<file path="src/rtl/mem_fill_arbiter.sv">
// Shared main-memory sequencer: I/D cache block fills and D-side write-through stores.
module mem_fill_arbiter #(
  parameter int unsigned WORDS_PER_BLOCK = 8,
  parameter int unsigned MEM_LATENCY     = 4
) (
  input  logic                               clk,
  input  logic                               rst_n,
  input  logic                               i_miss,
  input  logic [15:0]                        i_miss_addr,
  input  logic                               d_miss,
  input  logic [15:0]                        d_miss_addr,
  input  logic                               d_wr,
  input  logic [15:0]                        d_wr_addr,
  input  logic [15:0]                        d_wr_data,
  output logic [15:0]                        mem_addr,
  output logic                               mem_enable,
  output logic                               mem_wr,
  output logic [15:0]                        mem_data_in,
  input  logic [15:0]                        mem_data_out,
  input  logic                               mem_data_valid,
  output logic [15:0]                        fill_data,
  output logic [$clog2(WORDS_PER_BLOCK)-1:0] fill_word,
  output logic                               i_fill_we,
  output logic                               d_fill_we,
  output logic                               i_done,
  output logic                               d_done,
  output logic                               d_wr_done,
  output logic                               busy
);

  localparam int unsigned ADDR_W     = 16;
  localparam int unsigned WORD_IDX_W = $clog2(WORDS_PER_BLOCK);
  localparam int unsigned CNT_W      = WORD_IDX_W + 1;
  localparam logic [ADDR_W-1:0] OFFSET_MASK = ADDR_W'(2 * WORDS_PER_BLOCK - 1);

  typedef enum logic [1:0] {
    IDLE  = 2'd0,
    WRITE = 2'd1,
    FILL  = 2'd2
  } state_t;

  state_t                  state;
  logic                    owner_d;
  logic [ADDR_W-1:0]       base;
  logic [CNT_W-1:0]        issue_cnt;
  logic [WORD_IDX_W-1:0]   ret_cnt;

  logic                    issuing_c;
  logic                    ret_accept_c;
  logic                    ret_last_c;

  // Returns are tracked by mem_data_valid, so the latency only documents the memory contract.
  logic [31:0] unused_mem_latency;
  assign unused_mem_latency = 32'(MEM_LATENCY);

  // Issue phase covers the first WORDS_PER_BLOCK FILL cycles; a return is only
  // accepted while a read of this fill is still outstanding.
  assign issuing_c    = (state == FILL) && (issue_cnt < CNT_W'(WORDS_PER_BLOCK));
  assign ret_accept_c = (state == FILL) && mem_data_valid && ({1'b0, ret_cnt} < issue_cnt);
  assign ret_last_c   = ret_accept_c && (ret_cnt == WORD_IDX_W'(WORDS_PER_BLOCK - 1));

  // State, owner, block base and issue/return counters.
  always_ff @(posedge clk) begin
    if (!rst_n) begin
      state     <= IDLE;
      owner_d   <= 1'b0;
      base      <= '0;
      issue_cnt <= '0;
      ret_cnt   <= '0;
    end else begin
      case (state)
        IDLE: begin
          issue_cnt <= '0;
          ret_cnt   <= '0;
          if (d_wr) begin
            state <= WRITE;
          end else if (d_miss) begin
            state   <= FILL;
            owner_d <= 1'b1;
            base    <= d_miss_addr & ~OFFSET_MASK;
          end else if (i_miss) begin
            state   <= FILL;
            owner_d <= 1'b0;
            base    <= i_miss_addr & ~OFFSET_MASK;
          end
        end
        WRITE: begin
          state <= IDLE;
        end
        FILL: begin
          if (issuing_c) begin
            issue_cnt <= issue_cnt + CNT_W'(1);
          end
          if (ret_accept_c) begin
            ret_cnt <= ret_cnt + WORD_IDX_W'(1);
            if (ret_last_c) begin
              state <= IDLE;
            end
          end
        end
        default: begin
          state <= IDLE;
        end
      endcase
    end
  end

  // Output decode; everything reads zero while reset is asserted and in IDLE.
  always_comb begin
    mem_addr    = '0;
    mem_enable  = 1'b0;
    mem_wr      = 1'b0;
    mem_data_in = '0;
    fill_data   = '0;
    fill_word   = '0;
    i_fill_we   = 1'b0;
    d_fill_we   = 1'b0;
    i_done      = 1'b0;
    d_done      = 1'b0;
    d_wr_done   = 1'b0;
    busy        = 1'b0;
    if (rst_n) begin
      case (state)
        WRITE: begin
          busy        = 1'b1;
          mem_enable  = 1'b1;
          mem_wr      = 1'b1;
          mem_addr    = d_wr_addr;
          mem_data_in = d_wr_data;
          d_wr_done   = 1'b1;
        end
        FILL: begin
          busy = 1'b1;
          if (issuing_c) begin
            mem_enable = 1'b1;
            mem_addr   = base + ADDR_W'({issue_cnt[WORD_IDX_W-1:0], 1'b0});
          end
          if (ret_accept_c) begin
            fill_data = mem_data_out;
            fill_word = ret_cnt;
            i_fill_we = !owner_d;
            d_fill_we = owner_d;
            i_done    = ret_last_c && !owner_d;
            d_done    = ret_last_c && owner_d;
          end
        end
        default: begin
          busy = 1'b0;
        end
      endcase
    end
  end

endmodule

</file>
<file path="config.mk">
export PLATFORM = asap7
export DESIGN_NAME = mem_fill_arbiter
export DESIGN_NICKNAME = d
export VERILOG_FILES = /design/src/rtl/mem_fill_arbiter.sv
export SDC_FILE = /design/constraint.sdc
export NUM_CORES = 1
export LEC_CHECK = 0
export BUFFER_PORTS_ARGS = -buffer_cell BUFx2_ASAP7_75t_R
export CAP_MARGIN = 20
export CORE_MARGIN = 1
export CORE_UTILIZATION = 48
export CORNER = WC
export DETAILED_ROUTE_END_ITERATION = 6
export PLACE_DENSITY = 0.88
export SYNTH_ARGS = -nofsm -noshare
export SYNTH_HDL_FRONTEND = slang
export SYNTH_SLANG_ARGS = --single-unit
</file>
<file path="constraint.sdc">
# times in ps, capacitances in fF
create_clock -name clk -period 1070 [get_ports clk]
set_clock_uncertainty 15 [all_clocks]
set_input_delay 107 -clock clk [delete_from_list [all_inputs] [get_ports clk]]
set_output_delay 107 -clock clk [all_outputs]
set_load 2 [all_outputs]
</file>
==> key figures, run 1 <==
Clock tree
  – Cts-stage hold buffer count: 0
  – Clock Sinks: 22
  – Clock Tree Buf Depth: 2
  – Clock slew seen by the registers of the worst setup and hold paths: 58 ps
  – CTS tree: built
  – Post-CTS Setup Inserts: 0
  – CTS Root Cell: BUFx2
  – Clk Latency, worst-skew pair: 70 ps
  – TritonCTS buffer count: 3
  – H-tree Lvls: 1
  – Post_cts resized: 0

Setup path
  – CP arrival: 551 ps
  – CP Class: register to output pin
  – CP max FO: 24
  – CP startpoint kind: register
  – Required time of the critical path: 948 ps
  – CP endpoint kind: output pin

Power
  – Pwr per Cell Area: 1320 nW/µm²
  – Clock power frac: 0.199
  – Int Pwr: 32.9 µW
  – Part of the power in registers: 0.473
  – Leakage: 567 nW
  – Comb power frac: 0.328
  – Sw Pwr: 13.7 µW
  – VDD IR max: 423 µV
  – Sw Ratio: 0.290

Detailed routing
  – TritonRoute pass-1 iters: 3
  – Via count: 2455
  – Vias per cell: 6.18
  – Final WL: 660 µm
  – Avg WL per Cell: 1.66 µm
  – Post-route antenna net violation count: 0
  – Drt drc: 0
  – 1st-iter DRT viols: 29

Floorplan
  – Die Footprint: 91.3 µm²
  – IO Pins: 145
  – CORE AREA: 54.7 µm²
  – Die Wd: 9.56 µm
  – Initial core utilization: 0.501
  – Vert. Die Dim: 9.56 µm
  – Rows: 27

Global route
  – Grt total ovfl: 0
  – Number of global-route vias before repair: 2532
  – First-pass GRT wire length: 1030 µm
  – GRT Util Overall: 0.0879
  – Largest net degree at the start of global routing: 42

Yosys
  – Synth top area share: 0.234
  – Cell accounting for the most synthesized area: DFFHQNx1
  – Simple-gate share of the synthesized area: 0.355
  – Cell count after synthesis: 246
  – Adder-Cell Fraction of Synth Area: 0
  – XOR/XNOR Fraction of Synth Area: 0.00585
  – Main combinational cell family by area after synthesis: simple AND/OR/NAND/NOR gates
  – Top post-synthesis cells by area: DFFHQNx1 (23%), AND2x2 (12%), AND2x4 (11%)
  – Synth top cells by count: AND2x2 (38), BUFx2 (32), INVx1 (24)
  – Async S/R FF share, synth: 0
  – Most frequent cell after synthesis: AND2x2
  – Commonest register cell after synthesis: DFFHQNx1
  – Register area share after synthesis: 0.234
  – Post-synthesis compound-gate area fraction: 0.235
  – Synth Cell Area: 27.4 µm²
  – Yosys cell types: 28
  – Post-synth net total: 332
  – Register bit total from synthesis: 22
  – Syn_area_per_cell: 0.111 µm²
  – Synth warn: 1

STA
  – Period utilisation layout: 0.629
  – Slew HR: 0.402
  – Setup TNS: 0 ps
  – # setup viols final: 0
  – Unrepaired setup endpoints after global routing: no
  – Final min period: 673 ps
  – Worst slew pin tran: 191 ps
  – Pins over their slew limit: 0
  – Final Hold Viols: 0
  – Max Clk Rate: 1490 MHz

Hold path
  – Worst hold path type: input port to register

Place
  – GPL Wtd Cong: 0.517
  – PortBufs: 136
  – DP HPWL: 543 µm
  – Dpl cells: 393

Status
  – Status: complete, no violations

Layout
  – Fin nets: 430
  – Fill cells: 324
  – Syn-to-layout area delta: 30.2%
  – Fin cells: 397
  – Share of layout cells above drive strength 1: 0.659
  – Antenna cells: 0

Job
  – Maxcap violations: 0
-- logic make-up (layout without fill, tap and decap cells) --
logic type | count (synthesis) | count (layout)
simple gates | 95 | 95
buf+inv | 68 | 165
compound gates | 60 | 60
xor+xnor | 1 | 1
flops | 22 | 22
-- state kept, by name, indices dropped and copies added (netlist names) --
| name | count |
|---|---|
| base | 12 |
| issue_cnt | 4 |
| owner_d | 1 |
| ret_cnt | 3 |
| state | 2 |
-- critical path, stage by stage (launching register included) --
cell and delay [ps]:
DFFHQNx1 115, INVx1 48, AND3x1 44, AO222x2 55, AND3x2 120, AND3x1 62
BUFx2 33
-- final cells by class --
cell class,count,area (µm²),share of cell area
multi-input combinational,156,16.3,0.458
tap,54,1.57,0.0441
timing repair buffer,137,9.99,0.280
inverter,24,1.05,0.0294
clock buffer,4,0.335,0.00940
sequential,22,6.42,0.180
-- power groups by stage --
stage	Clock, mW	Combinational (mW)	Sequential (mW)
floorplan	0	0.0122	0.0226
CTS	0.00953	0.0155	0.0223
global route	0.0101	0.0163	0.0224
global placement	0	0.0153	0.0231
finish	0.00940	0.0155	0.0223
detailed placement	0	0.0155	0.0230
-- path summary, 6_finish.rpt --
path | endpoint | slack [ps] | start | cells past startpoint
max | i_done | 397 | issue_cnt[0] | 6
min | state[0] | 45 | d_wr | 2
min reg2reg | issue_cnt[3] | 90 | issue_cnt[2] | 2
max reg2reg | owner_d | 576 | state[0] | 6
-- cells in the final DEF, fill, tap and decap left out, drive strengths merged --
master	n
AO222	1
NAND2	14
OA211	14
XNOR2	1
OA21	5
OR2	2
AOI21	3
AND2	58
DFFHQN	22
AND3	10
AND5	1
AO21	19
AO32	14
AO22	1
NAND3	1
NOR2	5
OR4	1
INV	24
OAI21	3
AND4	2
BUF	141
OR3	1
-- routing by layer --
layer | vias up | wire length, µm | track usage
M6 | 0 | 0 | 0
M2 | 1180 | 188 | 0.143
M5 | 0 | 81 | 0.0581
M4 | 103 | 77 | 0.0487
M3 | 182 | 314 | 0.182
M7 | - | 0 | 0
M1 | 990 | - | -
-- metrics by stage --
stage	worst slack (ps)	area, µm²	util	total power [mW]	hold slack (ps)
6_report	397	35.7	0.652	0.0471	45.0
5_1_grt	379	35.7	0.652	0.0487	39.3
4_1_cts	397	35.7	0.652	0.0473	42.6
3_5_place_dp	489	35.4	0.646	0.0385	95.9
3_3_place_gp	493	35.4	0.646	0.0383	95.3
2_1_floorplan	586	27.4	-	0.0348	91.2
Power figures use the tool's default switching activity.
==> inputs of run 2 (changes only) <==
- ABC_AREA: default -> 1
- CORE_UTILIZATION: 48 -> 41
- PLACE_DENSITY: 0.88 -> 0.8
- clock period: 1070 -> 600 ps (I/O delays scaled with it)
==> run 2 against run 1 <==
- sequential power rose by 79%
- non-clock buffer count increased by 2
- critical path depth is 1 lower
- routed wire length grew 1.5%
- clock power grew 78%
- critical endpoint is now mem_addr[3]
- largest power group unchanged
==> key figures, run 2 <==
Global route
  – Largest net degree at the start of global routing: 31 (-26%)
  – Global Route M3 Usage: 0.136 (-0.0461)
  – Number of global-route vias before repair: 2472 (-2.4%)
  – M2 Use GR: 0.141 (-0.00264)
  – Grt total ovfl: 0 (unchanged)
  – Busiest grt layer: M2
  – GRT Util Overall: 0.0739 (-0.0140)
  – First-pass GRT wire length: 1070 µm (+3.7%)
  – GR Util M4: 0.0342 (-0.0145)

STA
  – # setup viols final: 0 (unchanged)
  – Slew HR: 0.493 (+0.0912)
  – Final min period: 570 ps
  – Setup TNS: 0 ps (unchanged)
  – Unrepaired setup endpoints after global routing: no
  – Max Clk Rate: 1750 MHz
  – Final Hold Viols: 0 (unchanged)
  – Worst slew pin tran: 162 ps (-29.2 ps)
  – Pins over their slew limit: 0 (unchanged)
  – Period utilisation layout: 0.950

Hold path
  – Hold path start: d_wr
  – Hold Path Depth: 3 (+1)
  – Hold endpoint: state[0]
  – Worst hold path type: input port to register

Place
  – GPL Wtd Cong: 0.546 (+5.7%)
  – DP HPWL: 574 µm (+5.7%)
  – PortBufs: 136 (unchanged)

Detailed routing
  – M2 wire length: 228 µm (+21%)
  – Vias per cell: 6.01 (-2.8%)
  – TritonRoute pass-1 iters: 4 (+1)
  – M4 wire length: 64 µm (-17%)
  – Post-route antenna net violation count: 0 (unchanged)
  – 1st-iter DRT viols: 45 (+55%)
  – Via count: 2585 (+5.3%)
  – Avg WL per Cell: 1.56 µm (-6.3%)
  – Drt drc: 0 (unchanged)
  – Final WL: 670 µm (+1.5%)
  – WL M3: 288 µm (-8.3%)

Yosys
  – Top post-synthesis cells by area: DFFHQNx1 (22%), AND2x2 (13%), BUFx2 (8.9%)
  – Cell accounting for the most synthesized area: DFFHQNx1
  – Synth top area share: 0.223 (-0.0110)
  – Register area share after synthesis: 0.223 (-0.0110)
  – Syn_area_per_cell: 0.105 µm² (-5.8%)
  – Cell count after synthesis: 274 (+11%)
  – Most frequent cell after synthesis: AND2x2
  – Async S/R FF share, synth: 0 (unchanged)
  – Synth Cell Area: 28.8 µm² (+4.9%)
  – Post-synth net total: 360 (+8.4%)
  – Commonest register cell after synthesis: DFFHQNx1
  – Yosys cell types: 26 (-7.1%)
  – Synth top cells by count: AND2x2 (42), INVx1 (38), BUFx2 (35)
  – Synth warn: 1 (unchanged)
  – Register bit total from synthesis: 22 (unchanged)

Setup path
  – Reg2Reg Launch Point: state[0]
  – CP startpoint kind: register
  – Reg2Reg Depth: 6 (unchanged)
  – Reg-to-reg endpoint: state[1]
  – CP endpoint kind: output pin
  – FF-to-FF setup slack: 192 ps (-383 ps)
  – CP arrival: 495 ps (-56 ps)
  – CP max FO: 30 (+25%)
  – Required time of the critical path: 525 ps (-423 ps)
  – CP Class: register to output pin

Floorplan
  – Initial core utilization: 0.427 (-0.0739)
  – Die Footprint: 108 µm² (+18%)
  – Rows: 30 (+11%)
  – IO Pins: 145 (unchanged)
  – CORE AREA: 67.4 µm² (+23%)
  – Vert. Die Dim: 10.4 µm (+8.6%)
  – Die Wd: 10.4 µm (+8.6%)

Clock tree
  – Clock Sinks: 22 (unchanged)
  – Clk Latency, worst-skew pair: 71 ps (about the same)
  – CTS Root Cell: BUFx2
  – Clock slew seen by the registers of the worst setup and hold paths: 59 ps (about the same)
  – H-tree Lvls: 1 (unchanged)
  – CTS tree: built
  – Clock Tree Buf Depth: 2 (unchanged)
  – TritonCTS buffer count: 3 (unchanged)

Power
  – Pwr per Cell Area: 2490 nW/µm² (+88%)
  – Leakage: 533 nW (-6.0%)
  – VDD IR max: 870 µV (+110%)

Layout
  – Antenna cells: 0 (unchanged)
  – Top flop regs: base (12), issue_cnt (4), ret_cnt (3)
  – Share of layout cells above drive strength 1: 0.589 (-0.0697)
  – Syn-to-layout area delta: 28.2%
  – Biggest register: base
  – Largest register FFs: 12 (unchanged)
  – Leading cell type in the layout, fill and taps excluded: BUFx2
  – Fin util: 0.547 (-0.105)
  – Fin nets: 457 (+6.3%)
  – Most frequent cells in the layout: BUFx2 (141), AND2x2 (42), INVx1 (38), NAND2x1 (29), DFFHQNx1 (22)

Status
  – Status: complete, no violations

Job
  – Maxcap violations: 0 (unchanged)
## run 2: kinds of logic (layout without fill, tap and decap cells)
group                  Yosys count  count (layout)  synth area share
buffers and inverters           87             183             0.208
AND/OR/NAND/NOR                 97              97             0.306
XOR/XNOR                         1               1           0.00558
AO/OA/AOI/OAI                   67              67             0.257
flip-flops                      22              22             0.223
## run 2: stage by stage
| stage | cells | instance area (µm²) | setup WS [ps] | power, mW | hold slack [ps] |
|---|---|---|---|---|---|
| floorplan | 274 | 28.8 | 181 | 0.0711 | 49.9 |
| detailed placement | 425 | 36.4 | 73.7 | 0.0764 | 80.4 |
| finish | 430 | 36.9 | 30.1 | 0.0917 | 19.1 |
| global placement | 425 | 36.4 | 79.0 | 0.0759 | 80.0 |
| CTS | 430 | 36.9 | 5.76 | 0.0919 | 18.6 |
| global route | 430 | 36.9 | 10.2 | 0.0945 | 17.0 |
## run 2: how the worst max path moves through the flow
stage	endpoint	slack (ps)	start	cells past startpoint
2_1_floorplan	d_fill_we	181	ret_cnt[2]	7
3_3_place_gp	d_done	79	issue_cnt[1]	7
3_5_place_dp	d_done	74	issue_cnt[1]	7
4_1_cts	mem_addr[3]	6	state[0]	5
5_1_grt	i_done	10	issue_cnt[1]	7
6_report	mem_addr[3]	30	state[0]	5
## run 2: area by class of cell
type	count	area, µm²
fillers	406	30.5
multi-input cells	165	16.4
repair buffers	139	10.1
flip-flops and latches	22	6.42
inverters	40	1.79
well taps	60	1.75
clock buffers	4	0.335
## run 2: routing by layer
layer,share of wire,vias to the layer above
M1,-,1059
M2,0.34,1244
M3,0.43,181
M4,0.096,101
M5,0.13,0
M6,0,0
M7,0,-
## run 2: repair_timing
| action | CTS | global route |
|---|---|---|
| setup buffers | 0 | 0 |
| hold buffers | 1 | 0 |
| resized for setup | 1 | 1 |
| setup endpoints to repair | 23 | 26 |
| hold endpoints to repair | 1 | 0 |
## run 2: report_power, final
group	internal [mW]	switching, mW	leakage, nW
clock	0.00639	0.0103	4.71
sequential	0.0381	0.00176	59.0
combinational	0.0174	0.0172	469
total	0.0620	0.0292	533
## run 2: worst max-delay path: stages, from the launching register on
cell	delay [ps]
DFFHQNx1	135
INVx2	48
AND3x1	72
BUFx3	75
AO32x1	53
BUFx2	35
==> inputs of run 3 (changes only) <==
- RECOVER_POWER: default -> 25
==> run 3 against run 2 <==
- sequential power is essentially flat
- fmax grew 0.31%
- critical path depth grew 2
- setup slack gained 1.8 ps
- clock-buffer cell count is the same
- routed wire length is the same
- non-clock buffer count is the same
- die area is the same
- combinational power is essentially flat
- largest power group unchanged
==> key figures, run 3 (same netlist as run 2, synthesis figures left out) <==
Clock tree
  – Clock Sinks: 22 (unchanged)
  – Clock Tree Buf Depth: 2 (unchanged)
  – Clock slew seen by the registers of the worst setup and hold paths: 59 ps (about the same)
  – Clk Latency, worst-skew pair: 71 ps (about the same)
  – CTS tree: built
  – TritonCTS buffer count: 3 (unchanged)
  – CTS Root Cell: BUFx2
  – H-tree Lvls: 1 (unchanged)

Floorplan
  – IO Pins: 145 (unchanged)
  – Vert. Die Dim: 10.4 µm (unchanged)
  – Die Footprint: 108 µm² (unchanged)
  – CORE AREA: 67.4 µm² (unchanged)
  – Initial core utilization: 0.427 (unchanged)
  – Rows: 30 (unchanged)
  – Die Wd: 10.4 µm (unchanged)

STA
  – # setup viols final: 0 (unchanged)
  – Unrepaired setup endpoints after global routing: no
  – Max Clk Rate: 1760 MHz (+0.31%)
  – Final min period: 568 ps (-1.78 ps)
  – Setup TNS: 0 ps (unchanged)
  – Slew HR: 0.0485 (-0.444)
  – Pins over their slew limit: 0 (unchanged)
  – Final Hold Viols: 0 (unchanged)
  – Hold_ws: 19.1 ps (-0.0337 ps)
  – Period utilisation layout: 0.947 (-0.00297)
  – Worst slew pin tran: 304 ps (+142 ps)

Layout
  – Fin nets: 457 (unchanged)
  – Fill cells: 408 (+0.49%)
  – Fin cells: 430 (unchanged)
  – Most frequent cells in the layout: BUFx2 (141), AND2x2 (42), INVx1 (38), NAND2x1 (29), DFFHQNx1 (22)
  – Share of layout cells above drive strength 1: 0.584 (-0.00541)
  – Syn-to-layout area delta: 27.6%
  – Antenna cells: 0 (unchanged)
  – Top flop regs: base (12), issue_cnt (4), ret_cnt (3)
  – Biggest register: base
  – Fin util: 0.545 (-0.00260)
  – Largest register FFs: 12 (unchanged)
  – Leading cell type in the layout, fill and taps excluded: BUFx2

Power
  – VDD IR max: 869 µV (-0.10%)
  – Leakage: 530 nW (-0.51%)
  – Pwr per Cell Area: 2490 nW/µm² (+0.21%)

Setup path
  – CP Class: register to output pin
  – Cell Chain, Critical Path: INVx1 > OA21x2 > OAI21x1 > NAND2x1 > NOR2x2 > AND2x2 > BUFx2
  – CP max FO: 23 (-23%)
  – Worst path max stage delay: 113 ps (-22 ps)
  – CP Launch Point: ret_cnt[2]
  – CP arrival: 493 ps (-2 ps)
  – CP startpoint kind: register
  – Worst path depth: 7 (+2)
  – CP endpoint kind: output pin
  – Slowest-stage cell, CP: DFFHQNx1
  – Required time of the critical path: 525 ps (about the same)
  – Crit path max-delay family: simple AND/OR/NAND/NOR gates
  – WP buf/inv: 2 (-1)
  – Reg2Reg Depth: 6 (unchanged)
  – Reg2Reg Launch Point: state[0]

Detailed routing
  – Via count: 2587 (+0.077%)
  – Drt drc: 0 (unchanged)
  – 1st-iter DRT viols: 45 (unchanged)
  – M2 wire length: 227 µm (-0.44%)
  – Avg WL per Cell: 1.56 µm (unchanged)
  – Post-route antenna net violation count: 0 (unchanged)
  – Vias per cell: 6.02 (about the same)
  – TritonRoute pass-1 iters: 4 (unchanged)
  – Final WL: 670 µm (unchanged)
  – Top layer in use: M5
  – WL M3: 287 µm (-0.35%)
  – M4 wire length: 65 µm (+1.6%)

Place
  – Dpl cells: 425 (unchanged)
  – DP HPWL: 574 µm (unchanged)
  – GPL Wtd Cong: 0.546 (unchanged)
  – PortBufs: 136 (unchanged)

Status
  – Status: complete, no violations

Hold path
  – Hold Path Depth: 3 (unchanged)
  – Worst hold path type: input port to register
  – Hold path start: d_wr

Global route
  – Grt total ovfl: 0 (unchanged)
  – Number of global-route vias before repair: 2472 (unchanged)
  – Largest net degree at the start of global routing: 31 (unchanged)
  – First-pass GRT wire length: 1070 µm (unchanged)
  – GRT Util Overall: 0.0739 (unchanged)

Job
  – Maxcap violations: 0 (unchanged)
## run 3: worst paths after layout
| check | end | slack [ps] |
|---|---|---|
| max | fill_data[11] | 32 |
| min | state[0] | 19 |
| max reg2reg | owner_d | 108 |
| min reg2reg | base[10] | 99 |
## run 3: repair_timing
item / in CTS / in global routing
hold buffers: 1 / 0
setup endpoints to repair: 23 / 26
gates resized for setup: 1 / 1
setup buffers: 0 / 0
endpoints found under the hold margin: 1 / 0
cloned: 0 / 0
## run 3: worst reg2reg max path, stage delays in order, from the launching register on
cell	delay (ps)
DFFHQNx1	135
AND3x1	71
INVx3	19
NOR2x1	137
NOR2x1	52
AO21x1	41
AND2x2	31
## run 3: through the flow
stage | worst slack (ps) | power, mW | instance area (µm²)
floorplan | 181 | 0.0711 | 28.8
finish | 31.9 | 0.0914 | 36.7
CTS | 5.76 | 0.0919 | 36.9
detailed placement | 73.7 | 0.0764 | 36.4
global placement | 79.0 | 0.0759 | 36.4
global route | 10.2 | 0.0943 | 36.7
## run 3: area by class of cell
type	instances	area [µm²]	area share
sequential	22	6.42	0.175
inverter	40	1.79	0.0489
tap	60	1.75	0.0477
multi-input combinational	165	16.3	0.443
clock buffer	4	0.335	0.00914
timing repair buffer	139	10.1	0.277
## run 3: where the power goes
part / total, mW / internal, mW / switching [mW] / leakage (nW)
Sequential: 0.0399 / 0.0381 / 0.00171 / 59.0
Clock: 0.0167 / 0.00639 / 0.0103 / 4.71
Combinational: 0.0349 / 0.0173 / 0.0170 / 466
## run 3: metal layers
layer | vias up | track usage
M5 | 0 | 0.0557
M7 | - | 0
M1 | 1059 | -
M4 | 101 | 0.0342
M6 | 0 | 0
M2 | 1240 | 0.141
M3 | 187 | 0.136
